### config.mk
export PLATFORM = asap7
export DESIGN_NAME = mc_control_unit_flat
export DESIGN_NICKNAME = d
export VERILOG_FILES = /design/src/rtl/mc_control_unit_if.sv /design/src/rtl/mc_control_unit.sv /design/src/flat_wrapper.sv
export SDC_FILE = /design/constraint.sdc
export NUM_CORES = 1
export LEC_CHECK = 0
export ABC_AREA = 1
export BUFFER_PORTS_ARGS = -buffer_cell BUFx2_ASAP7_75t_R
export CELL_PAD_IN_SITES_DETAIL_PLACEMENT = 0
export CELL_PAD_IN_SITES_GLOBAL_PLACEMENT = 1
export CORE_UTILIZATION = 38
export CORNER = TC
export DETAILED_ROUTE_END_ITERATION = 7
export PLACE_DENSITY = 0.82
export SLEW_MARGIN = 20
export SYNTH_ARGS = -nofsm -noshare
export SYNTH_HDL_FRONTEND = slang
export SYNTH_SLANG_ARGS = --single-unit
### constraint.sdc
# times in ps, capacitances in fF
create_clock -name clk -period 419 [get_ports clk]
set_clock_uncertainty 10 [all_clocks]
set_input_delay 41.9 -clock clk [delete_from_list [all_inputs] [get_ports clk]]
set_output_delay 41.9 -clock clk [all_outputs]
set_load 2 [all_outputs]
### src/rtl/mc_control_unit_if.sv
// Control bundle between the multi-cycle MIPS control FSM and its datapath:
// instruction fields and branch flag in, strobes and selects out.
interface mc_control_unit_if;
  logic [5:0] Opcode;
  logic [5:0] Funct;
  logic       Flag;
  logic       PCWrite;
  logic       IorD;
  logic       MemRead;
  logic       MemWrite;
  logic       IRWrite;
  logic       RegDst;
  logic       MemtoReg;
  logic       RegWrite;
  logic       ALUSrcA;
  logic [1:0] ALUSrcB;
  logic [1:0] PCSource;
  logic [2:0] ALUControl;
  logic [1:0] BorN;
  logic       InstrDone;
  logic [3:0] State;

  modport master (
    input  Opcode, Funct, Flag,
    output PCWrite, IorD, MemRead, MemWrite, IRWrite, RegDst, MemtoReg,
           RegWrite, ALUSrcA, ALUSrcB, PCSource, ALUControl, BorN,
           InstrDone, State
  );

  modport slave (
    output Opcode, Funct, Flag,
    input  PCWrite, IorD, MemRead, MemWrite, IRWrite, RegDst, MemtoReg,
           RegWrite, ALUSrcA, ALUSrcB, PCSource, ALUControl, BorN,
           InstrDone, State
  );
endinterface

### src/rtl/mc_control_unit.sv
// Multi-cycle MIPS main control: Moore FSM decoding the IR fields into
// datapath strobes, mux selects and ALU/branch-compare controls.
module mc_control_unit (
  input  logic                 clk,
  input  logic                 Reset,
  mc_control_unit_if.master    bus
);

  typedef enum logic [3:0] {
    S_FETCH    = 4'd0,
    S_DECODE   = 4'd1,
    S_MEMADR   = 4'd2,
    S_MEMREAD  = 4'd3,
    S_MEMWB    = 4'd4,
    S_MEMWRITE = 4'd5,
    S_EXECUTE  = 4'd6,
    S_ALUWB    = 4'd7,
    S_BRANCH   = 4'd8,
    S_ADDIEX   = 4'd9,
    S_ADDIWB   = 4'd10,
    S_JUMP     = 4'd11
  } state_t;

  localparam logic [5:0] OP_RTYPE = 6'b000000;
  localparam logic [5:0] OP_LW    = 6'b100011;
  localparam logic [5:0] OP_SW    = 6'b101011;
  localparam logic [5:0] OP_BEQ   = 6'b000100;
  localparam logic [5:0] OP_BNE   = 6'b000101;
  localparam logic [5:0] OP_BLT   = 6'b000110;
  localparam logic [5:0] OP_BLE   = 6'b000111;
  localparam logic [5:0] OP_ADDI  = 6'b001000;
  localparam logic [5:0] OP_J     = 6'b000010;

  // Returns {legal, ALUControl}; unknown functs fall back to ADD but are illegal.
  function automatic logic [3:0] f_funct_dec(input logic [5:0] fn);
    case (fn)
      6'b100000: f_funct_dec = {1'b1, 3'b010};
      6'b100010: f_funct_dec = {1'b1, 3'b011};
      6'b100100: f_funct_dec = {1'b1, 3'b101};
      6'b100101: f_funct_dec = {1'b1, 3'b100};
      6'b100110: f_funct_dec = {1'b1, 3'b110};
      6'b101010: f_funct_dec = {1'b1, 3'b111};
      6'b000001: f_funct_dec = {1'b1, 3'b000};
      6'b000010: f_funct_dec = {1'b1, 3'b001};
      default:   f_funct_dec = {1'b0, 3'b010};
    endcase
  endfunction

  state_t     r_state;
  state_t     w_next;
  logic [3:0] w_funct_dec;

  assign w_funct_dec = f_funct_dec(bus.Funct);

  always_ff @(posedge clk) begin
    if (Reset) r_state <= S_FETCH;
    else       r_state <= w_next;
  end

  always_comb begin
    w_next = S_FETCH;
    case (r_state)
      S_FETCH:  w_next = S_DECODE;
      S_DECODE: begin
        case (bus.Opcode)
          OP_RTYPE:                       w_next = S_EXECUTE;
          OP_LW, OP_SW:                   w_next = S_MEMADR;
          OP_BEQ, OP_BNE, OP_BLT, OP_BLE: w_next = S_BRANCH;
          OP_ADDI:                        w_next = S_ADDIEX;
          OP_J:                           w_next = S_JUMP;
          default:                        w_next = S_FETCH;
        endcase
      end
      S_MEMADR:  w_next = (bus.Opcode == OP_SW) ? S_MEMWRITE : S_MEMREAD;
      S_MEMREAD: w_next = S_MEMWB;
      S_EXECUTE: w_next = S_ALUWB;
      S_ADDIEX:  w_next = S_ADDIWB;
      default:   w_next = S_FETCH;
    endcase
  end

  // Output decode; Reset overrides everything so an aborted instruction writes nothing.
  always_comb begin
    bus.PCWrite    = 1'b0;
    bus.IorD       = 1'b0;
    bus.MemRead    = 1'b0;
    bus.MemWrite   = 1'b0;
    bus.IRWrite    = 1'b0;
    bus.RegDst     = 1'b0;
    bus.MemtoReg   = 1'b0;
    bus.RegWrite   = 1'b0;
    bus.ALUSrcA    = 1'b0;
    bus.ALUSrcB    = 2'b00;
    bus.PCSource   = 2'b00;
    bus.ALUControl = 3'b000;
    bus.BorN       = 2'b00;
    bus.InstrDone  = 1'b0;
    bus.State      = 4'd0;
    if (!Reset) begin
      bus.State = r_state;
      case (r_state)
        S_FETCH: begin
          bus.MemRead    = 1'b1;
          bus.IRWrite    = 1'b1;
          bus.ALUSrcB    = 2'b01;
          bus.ALUControl = 3'b010;
          bus.PCWrite    = 1'b1;
        end
        S_DECODE: begin
          bus.ALUSrcB    = 2'b11;
          bus.ALUControl = 3'b010;
          bus.InstrDone  = (w_next == S_FETCH);
        end
        S_MEMADR: begin
          bus.ALUSrcA    = 1'b1;
          bus.ALUSrcB    = 2'b10;
          bus.ALUControl = 3'b010;
        end
        S_MEMREAD: begin
          bus.MemRead = 1'b1;
          bus.IorD    = 1'b1;
        end
        S_MEMWB: begin
          bus.MemtoReg  = 1'b1;
          bus.RegWrite  = 1'b1;
          bus.InstrDone = 1'b1;
        end
        S_MEMWRITE: begin
          bus.MemWrite  = 1'b1;
          bus.IorD      = 1'b1;
          bus.InstrDone = 1'b1;
        end
        S_EXECUTE: begin
          bus.ALUSrcA    = 1'b1;
          bus.ALUControl = w_funct_dec[2:0];
        end
        S_ALUWB: begin
          bus.RegDst    = 1'b1;
          bus.RegWrite  = w_funct_dec[3];
          bus.InstrDone = 1'b1;
        end
        S_BRANCH: begin
          bus.ALUSrcA   = 1'b1;
          bus.BorN      = bus.Opcode[1:0];
          bus.PCSource  = 2'b01;
          bus.PCWrite   = bus.Flag;
          bus.InstrDone = 1'b1;
        end
        S_ADDIEX: begin
          bus.ALUSrcA    = 1'b1;
          bus.ALUSrcB    = 2'b10;
          bus.ALUControl = 3'b010;
        end
        S_ADDIWB: begin
          bus.RegWrite  = 1'b1;
          bus.InstrDone = 1'b1;
        end
        S_JUMP: begin
          bus.PCSource  = 2'b10;
          bus.PCWrite   = 1'b1;
          bus.InstrDone = 1'b1;
        end
        default: ;
      endcase
    end
  end

endmodule

### src/flat_wrapper.sv
// flat-port wrapper written by rule: the top's interface ports become plain ports
module mc_control_unit_flat 
  (clk, Reset, bus_Opcode, bus_Funct, bus_Flag, bus_PCWrite, bus_IorD, bus_MemRead, bus_MemWrite, bus_IRWrite, bus_RegDst, bus_MemtoReg, bus_RegWrite, bus_ALUSrcA, bus_ALUSrcB, bus_PCSource, bus_ALUControl, bus_BorN, bus_InstrDone, bus_State);
  mc_control_unit_if bus_i ();
  input  logic clk;
  input  logic Reset;
  input wire logic [$bits(bus_i.Opcode)-1:0] bus_Opcode;
  input wire logic [$bits(bus_i.Funct)-1:0] bus_Funct;
  input wire logic [$bits(bus_i.Flag)-1:0] bus_Flag;
  output wire logic [$bits(bus_i.PCWrite)-1:0] bus_PCWrite;
  output wire logic [$bits(bus_i.IorD)-1:0] bus_IorD;
  output wire logic [$bits(bus_i.MemRead)-1:0] bus_MemRead;
  output wire logic [$bits(bus_i.MemWrite)-1:0] bus_MemWrite;
  output wire logic [$bits(bus_i.IRWrite)-1:0] bus_IRWrite;
  output wire logic [$bits(bus_i.RegDst)-1:0] bus_RegDst;
  output wire logic [$bits(bus_i.MemtoReg)-1:0] bus_MemtoReg;
  output wire logic [$bits(bus_i.RegWrite)-1:0] bus_RegWrite;
  output wire logic [$bits(bus_i.ALUSrcA)-1:0] bus_ALUSrcA;
  output wire logic [$bits(bus_i.ALUSrcB)-1:0] bus_ALUSrcB;
  output wire logic [$bits(bus_i.PCSource)-1:0] bus_PCSource;
  output wire logic [$bits(bus_i.ALUControl)-1:0] bus_ALUControl;
  output wire logic [$bits(bus_i.BorN)-1:0] bus_BorN;
  output wire logic [$bits(bus_i.InstrDone)-1:0] bus_InstrDone;
  output wire logic [$bits(bus_i.State)-1:0] bus_State;
  assign bus_i.Opcode = bus_Opcode;
  assign bus_i.Funct = bus_Funct;
  assign bus_i.Flag = bus_Flag;
  assign bus_PCWrite = bus_i.PCWrite;
  assign bus_IorD = bus_i.IorD;
  assign bus_MemRead = bus_i.MemRead;
  assign bus_MemWrite = bus_i.MemWrite;
  assign bus_IRWrite = bus_i.IRWrite;
  assign bus_RegDst = bus_i.RegDst;
  assign bus_MemtoReg = bus_i.MemtoReg;
  assign bus_RegWrite = bus_i.RegWrite;
  assign bus_ALUSrcA = bus_i.ALUSrcA;
  assign bus_ALUSrcB = bus_i.ALUSrcB;
  assign bus_PCSource = bus_i.PCSource;
  assign bus_ALUControl = bus_i.ALUControl;
  assign bus_BorN = bus_i.BorN;
  assign bus_InstrDone = bus_i.InstrDone;
  assign bus_State = bus_i.State;
  mc_control_unit u_core (.clk(clk), .Reset(Reset), .bus(bus_i));
endmodule
==> results of run 1 <==
cells by family after synthesis:
group | after synthesis | share of synthesized area [%]
buffers and inverters | 20 | 9.83
AOI/OAI and AO/OA | 24 | 21.7
DFF | 4 | 9.59
and+or+nand+nor | 69 | 57.6
xor gates and xnor gates | 1 | 1.32
final cells by class:
cell class	count	area, sq um
inverter	17	0.875
fill	181	14.4
multi-input combinational	94	9.80
timing repair buffer	37	2.70
sequential	4	1.17
tap	40	1.17
clock buffer	3	0.219
metrics by stage:
step	utilization, %	hold WS, ps
2_1_floorplan	-	56.6
3_3_place_gp	51.8	68.0
3_5_place_dp	51.8	68.2
4_1_cts	52.5	31.1
5_1_grt	52.5	31.9
6_report	52.5	31.0
power groups by stage:
stage,clock network [mW],logic (mW),registers (mW)
floorplan,0,0.0159,0.0130
global placement,0,0.0224,0.0133
detailed placement,0,0.0226,0.0133
CTS,0.0115,0.0226,0.0131
global route,0.0122,0.0236,0.0131
finish,0.0115,0.0224,0.0131
worst max path at each step:
| stage | slack (ps) | end | startpoint | depth (start not counted) |
|---|---|---|---|---|
| after detailed placement | 115 | bus_InstrDone | u_core.r_state[1] | 8 |
| after global routing | 66 | bus_InstrDone | u_core.r_state[1] | 8 |
| after CTS | 77 | bus_InstrDone | u_core.r_state[1] | 8 |
| after global placement | 119 | bus_InstrDone | u_core.r_state[1] | 8 |
| after floorplan | 155 | bus_InstrDone | u_core.r_state[3] | 8 |
| final | 78 | bus_InstrDone | u_core.r_state[1] | 9 |
cell usage in the layout, fill, tap and decap left out, types with 2 or more instances in the layout:
master	Yosys	final
OR4x1	2	2
DFFHQNx1	4	4
OA21x2	5	5
OR3x1	3	3
AOI21x1	5	5
NOR2x1	22	22
AO21x1	6	6
INVx1	11	11
AND2x2	7	7
NAND3x1	5	5
OR2x2	2	2
BUFx2	0	40
AOI22x1	2	2
INVx2	4	4
AND3x1	7	7
OAI21x1	5	5
NAND2x1	12	12
NOR3x1	3	3
NAND2x2	3	3
NOR2x2	2	2
critical path: stages, from the launching register on:
cell,delay [ps]
DFFHQNx1,87
INVx4,19
NAND2x2,23
INVx2,18
NAND2x2,18
AOI21x1,13
NOR3x1,23
NAND3x1,13
AOI21x1,13
BUFx2,24
metal layers:
layer  share of wire, %  vias to the layer above  wire length, um
M3                   47                       58              120
M1                    -                      458                -
M2                   34                      526               87
M7                    0                        -                0
M5                  7.5                        0               19
M6                    0                        0                0
M4                   11                       23               27
==> metrics.txt, run 1 <==
clock sink count 4; number of post-CTS setup repair buffers 0; Syn Area/Cell 0.103 sq um; Hold Path End u_core.r_state[1]; count leader, synth NOR2x1; fin. max-slew vios 0; GP Congestion 0.462; worst skew pair latency 34 ps; CORE AREA 30.3 sq um; unrepaired setup endpoints after global routing no; CP max FO 8; combinational cell fraction of total power 47.7%; H-tree depth 1; busiest layer in global routing M2; post-synthesis sequential area ratio 9.59%; worst reg2reg endpoint u_core.r_state[1]; GRT Residual Overflow 0; Placed Cells 192; post-synthesis register bit count 4; biggest regs u_core.r_state x4; switching share of power 39.5%; register with the most flip-flops u_core.r_state; commonest cells in the netlist 22 x NOR2x1, 12 x NAND2x1, 11 x INVx1; share of the synthesized area in the top cell type 15.8%; Die Y 7.66 um; Vias/cell 5.46; type of the most critical hold path in -> reg; drt wl/cell 1.31 um; FF-to-FF setup slack 185 ps; I/O pin cnt 38; Syn Inst Count 118; M2 Resource Use GR 11.7%; top_reg_cell synth DFFHQNx1; critical path type reg -> out; Synth Warn # 1; FFs w/ async S/R, synth 0%; clk slew on worst S/H paths 10 ps; DP HPWL 229 um; Mapped Area 12.2 sq um; die area 58.6 sq um; TritonRoute pass-1 iters 2; cts bufs inserted 3; Internal Pwr Total 0.0284 mW; Reg power frac 27.9%; transition time of the tightest slew-check pin 89.6 ps; Residual DRC 0; die width 7.66 um; Hold Crit Start Reset; clock share of power 24.4%; GRT Util Overall 5.56%; fmax 2930 MHz; CTS tree done; Cell Rows 20; worst vdd ir 1240 uV; starting density of the core 40.1%; Max-slew headroom 72.0%; aggregate routed wire length 255 um; Root Buffer BUFx2; first-pass GRT wire length 428 um; Worst Path Arrival 289 ps; kind of end point of the critical path output pin; pwr dens 2950 nW/um^2; Tmin final 341 ps; final setup violation count 0; share of layout cells above drive strength 1 43.2%; reg2reg start u_core.r_state[1]; Hold Path Depth 2; hold-fix buffers at CTS 0; Netlist cell types 26; M4 Use GR 1.63%; antenna viol nets, final 0; area delta synth->final 30.9%; Design Area, Final 15.9 sq um; Switch Pwr 0.0186 mW; placed instance area 15.7 sq um; I/O Buffers 37; Total Power 0.0470 mW; Pleak 14.8 nW; max cap viols 0; post-synth top area cell NOR2x1; pin count of the biggest net entering global routing 11; vias in the first global route 1050; max reg flops 4; worst setup margin 78.1 ps; Final TNS setup 0 ps; crit path launch type flip-flop; Final Hold Viols 0; CP required 367 ps; period utilisation layout 81.4%; Final Non-Filler Cells 195; nets 172; Place WS 115 ps; DR vias 1065; R2R depth 7; CTS resizes 0; run status complete, no violations; M3 track demand over resource 10.9%; Area contributors post-synth NOR2x1 16%, DFFHQNx1 9.6%, NAND2x1 8.6%, NAND3x1 6.6%, AND2x2 5.0%; diode count 0; syn nets 133; 1st-iter DRT viols 10; Max clock buf depth 2
Power figures use the tool's default switching activity.
==> run 2: changes to the inputs <==
Settings changed: CORE_UTILIZATION 38 to 32, PLACE_DENSITY 0.82 to 0.74.
Clock period 419 ps to 280 ps, I/O delays scaled along.
==> run 2 against run 1 <==
Net effect: the flow now finishes with violations (setup timing); power rose by 60%; register-to-register slack got worse by 150 ps; first-iteration DRC count fell by 40%; critical path depth fell by 1.
==> metrics.txt, run 2 (synthesis results as in run 1) <==
kind of end point of the critical path output pin; Switch Pwr 0.0287 mW; max cap viols 0; die width 8.16 um; DR vias 1114; Critical Path Max Stage Delay 73 ps; worst hold slack 16.1 ps; area delta synth->final 47.5%; fmax 3360 MHz; Cell Rows 22; I/O Buffers 37; most common cell after layout, fill and taps aside BUFx2; diode count 0; unrepaired setup endpoints after global routing yes; most frequent cells in the layout 35 x BUFx2, 22 x NOR2x1, 20 x BUFx3; Tmin final 298 ps; clk slew on worst S/H paths 10 ps; GRT Util Overall 5.22%; vias in the first global route 1134; CTS tree done; starting density of the core 33.5%; type of the most critical hold path in -> reg; 1st-iter DRT viols 6; run status finished, violations left; final setup violation count 3; CP max FO 4; clock share of power 22.8%; clock sink count 4; antenna viol nets, final 0; drt wl/cell 1.26 um; fin. max-slew vios 0; first-pass GRT wire length 460 um; worst setup margin -17.8 ps; DP HPWL 243 um; R2R depth 9; hold-fix buffers at CTS 0; switching share of power 38.2%; die area 66.7 sq um; period utilisation layout 106%; worst vdd ir 1620 uV; worst skew pair latency 34 ps; GRT Residual Overflow 0; CP required 242 ps; Reg power frac 25.0%; cts bufs inserted 3; Internal Pwr Total 0.0465 mW; Residual DRC 0; pwr dens 4190 nW/um^2; share of layout cells above drive strength 1 51.7%; Vias/cell 5.16; Root Buffer BUFx2; transition time of the tightest slew-check pin 54.2 ps; aggregate routed wire length 273 um; Pleak 19.0 nW; pin count of the biggest net entering global routing 11; TritonRoute pass-1 iters 2; Max-slew headroom 83.1%; Layout Utilization 49.5%; register with the most flip-flops u_core.r_state; Total Power 0.0752 mW; crit path max-delay cell type DFFHQNx2; max reg flops 4; crit path launch type flip-flop; CP Cell Sequence INVx4 > NAND2x2 > NOR2x1 > AO21x1 > NOR3x1 > NAND3x1 > AOI21x1 > BUFx3; combinational cell fraction of total power 52.2%; biggest regs u_core.r_state x4; critical path type reg -> out; CORE AREA 36.2 sq um; Worst Path Arrival 260 ps; Die Y 8.16 um; Hold Path Depth 2; H-tree depth 1; I/O pin cnt 38; Final Hold Viols 0; GP Congestion 0.462; nets 189; Max clock buf depth 2; violated checks setup timing
[run 2: area by class of cell]
class | count | area, sq um
clock buffers | 3 | 0.219
fillers | 221 | 18.3
multi-input cells | 94 | 9.91
flip-flops and latches | 4 | 1.18
inverters | 17 | 0.962
repair buffers | 54 | 4.37
well taps | 44 | 1.28
[run 2: metrics by stage]
| stage | cells | worst slack (ps) | setup TNS (ps) | cell area (sq um) |
|---|---|---|---|---|
| 3_5_place_dp | 202 | 5.52 | 0 | 16.3 |
| 2_1_floorplan | 118 | 30.0 | 0 | 12.2 |
| 3_3_place_gp | 202 | 7.67 | 0 | 16.3 |
| 4_1_cts | 211 | -21.3 | -38.7 | 17.3 |
| 5_1_grt | 216 | -28.1 | -64.7 | 17.9 |
| 6_report | 216 | -17.8 | -31.2 | 17.9 |
[run 2: path summary, 6_finish.rpt]
check	from	endpoint	slack [ps]
setup reg to reg	u_core.r_state[1]	u_core.r_state[1]	36
setup / recovery	u_core.r_state[1]	bus_InstrDone	-18
hold / removal	Reset	u_core.r_state[1]	16
hold reg to reg	u_core.r_state[3]	u_core.r_state[0]	113
[run 2: per-layer routing]
| layer | vias to the layer above | global-route usage (%) | wire (um) |
|---|---|---|---|
| M1 | 492 | - | - |
| M2 | 551 | 10.6 | 102 |
| M3 | 49 | 11.2 | 135 |
| M4 | 22 | 1.11 | 17 |
| M5 | 0 | 2.40 | 19 |
| M6 | 0 | 0 | 0 |
| M7 | - | 0 | 0 |
[run 2: power groups by stage]
stage	Combinational [mW]	Sequential [mW]	Clock, mW
after floorplan	0.0239	0.0195	0
after global placement	0.0356	0.0191	0
after detailed placement	0.0358	0.0191	0
after CTS	0.0374	0.0188	0.0176
after global routing	0.0410	0.0188	0.0188
final	0.0393	0.0188	0.0172
[run 2: worst max-delay path, delay by kind of cell, from the launching register on]
family                 cells  cell delay [ps]
and+or+nand+nor            4               75
DFF                        1               73
buffers and inverters      2               39
AOI/OAI and AO/OA          2               37
[run 2: repair_timing]
action                     in CTS  in global routing
pin swaps                       6                 14
setup endpoints to repair       6                  5
setup buffers                   6                  5
resized for setup               6                 10
==> run 3: changes to the inputs <==
--- a/constraint.sdc
+++ b/constraint.sdc
@@ -5,2 +5,2 @@
 set_output_delay 28 -clock clk [all_outputs]
-set_load 2 [all_outputs]
+set_load 1 [all_outputs]
==> run 3 against run 2 <==
Net effect: the flow still finishes with violations (setup timing); critical path depth increased by 1; via count decreased by 0.27%; wire length decreased by 2.9%; clock power about the same; setup slack got worse by 4.4 ps; power decreased by 4.3%.
==> metrics.txt, run 3 (synthesis results as in run 1) <==
run status finished, violations left; violated checks setup timing; nets 182; antenna viol nets, final 0; worst setup margin -22.2 ps; Final TNS setup -38.1 ps; pin count of the biggest net entering global routing 11; Worst setup startpoint u_core.r_state[0]; M3 track demand over resource 11.2%; type of the most critical hold path in -> reg; crit path max-delay cell type DFFHQNx1; die area 66.7 sq um; Cell Rows 22; CTS tree done; first-pass GRT wire length 445 um; Switch Pwr 0.0272 mW; clk slew on worst S/H paths 10 ps; register with the most flip-flops u_core.r_state; most common cell after layout, fill and taps aside BUFx2; area delta synth->final 41.7%; Residual DRC 0; switching share of power 37.8%; Final Hold Viols 0; biggest regs u_core.r_state x4; fin. max-slew vios 0; TritonRoute pass-1 iters 2; area occupied by multi-input gates 10.0 sq um; kind of end point of the critical path output pin; Max clock buf depth 2; vias in the first global route 1133; Internal Pwr Total 0.0448 mW; final setup violation count 2; max cap viols 0; diode count 0; combinational cell fraction of total power 50.0%; Storage cell area 1.20 sq um; H-tree depth 1; crit path launch type flip-flop; max reg flops 4; I/O Buffers 37; unrepaired setup endpoints after global routing yes; Die Y 8.16 um; GP Congestion 0.470; cts bufs inserted 3; Max-slew headroom 83.4%; DR vias 1111; clock sink count 4; Vias/cell 5.32; fill count 204; CP Cell Sequence BUFx3 > NAND2x2 > NOR2x2 > NOR2x1 > OAI21x1 > NOR3x1 > NAND3x1 > AOI21x1 > BUFx3; Reg power frac 26.2%; Buffers & Inverters on Critical Path 2; Hold Crit Start Reset; CP required 242 ps; GRT Util Overall 5.02%; clock share of power 23.8%; placed instance area 16.2 sq um; busiest layer in global routing M3; GRT Residual Overflow 0; delay-heaviest family, CP simple AND/OR/NAND/NOR gates; starting density of the core 33.5%; drt wl/cell 1.27 um; 1st-iter DRT viols 13; pwr dens 4180 nW/um^2; reg2reg start u_core.r_state[3]; CORE AREA 36.2 sq um; worst skew pair latency 34 ps; DP HPWL 239 um; Total Power 0.0720 mW; Critical Path Max Stage Delay 56 ps; period utilisation layout 108%; Worst Path Arrival 264 ps; I/O pin cnt 38; die width 8.16 um; fmax 3310 MHz; Design Area, Final 17.2 sq um; M2 Resource Use GR 9.95%; Pleak 17.3 nW; critical path type reg -> out; transition time of the tightest slew-check pin 53.1 ps; M4 Use GR 1.11%; Most Frequent Cell on Critical Path BUFx3; Place WS 2.98 ps; worst vdd ir 1290 uV; CP max FO 4; Tmin final 302 ps; share of layout cells above drive strength 1 50.3%; most frequent cells in the layout 39 x BUFx2, 22 x NOR2x1, 11 x NAND2x1, 11 x BUFx3, 9 x INVx1; aggregate routed wire length 265 um; Root Buffer BUFx2
==> run 3: cell count changes in the layout (fill, tap and decap cells not counted), sizes merged <==
cell and delta:
BUF -7
==> run 3: final timing paths <==
kind	to	slack, ps	depth (start not counted)
max	bus_InstrDone	-22	9
min	u_core.r_state[1]	18	2
max reg2reg	u_core.r_state[0]	57	7
min reg2reg	u_core.r_state[3]	111	6
==> run 3: power groups by stage <==
stage / Sequential (mW) / Clock, mW / Combinational, mW
CTS: 0.0188 / 0.0174 / 0.0354
global route: 0.0189 / 0.0181 / 0.0377
global placement: 0.0192 / 0 / 0.0341
detailed placement: 0.0192 / 0 / 0.0343
floorplan: 0.0195 / 0 / 0.0226
finish: 0.0189 / 0.0171 / 0.0360
==> run 3: stage by stage <==
stage | utilization, % | std cells | hold slack (ps)
2_1_floorplan | - | 118 | 42.7
3_3_place_gp | 44.6 | 200 | 54.1
3_5_place_dp | 44.6 | 200 | 53.2
4_1_cts | 46.5 | 208 | 17.2
5_1_grt | 47.5 | 209 | 18.5
6_report | 47.5 | 209 | 17.7
==> run 3: repair_timing <==
action | in CTS | in global routing
hold buffers | 0 | 0
pin swaps | 2 | 3
resized for setup | 2 | 8
endpoints found under the setup margin | 4 | 6
setup buffers | 5 | 1
==> run 3: layout make-up <==
cell class              count  area share, %
multi-input cells          94           58.2
inverters                  17           5.33
well taps                  44           7.44
repair buffers             47           20.8
flip-flops and latches      4           6.94
clock buffers               3           1.27
==> run 3: routing by layer <==
metal,vias up,wire length [um]
M1,478,-
M2,557,100
M3,57,130
M4,19,21
M5,0,13
M6,0,0
M7,-,0
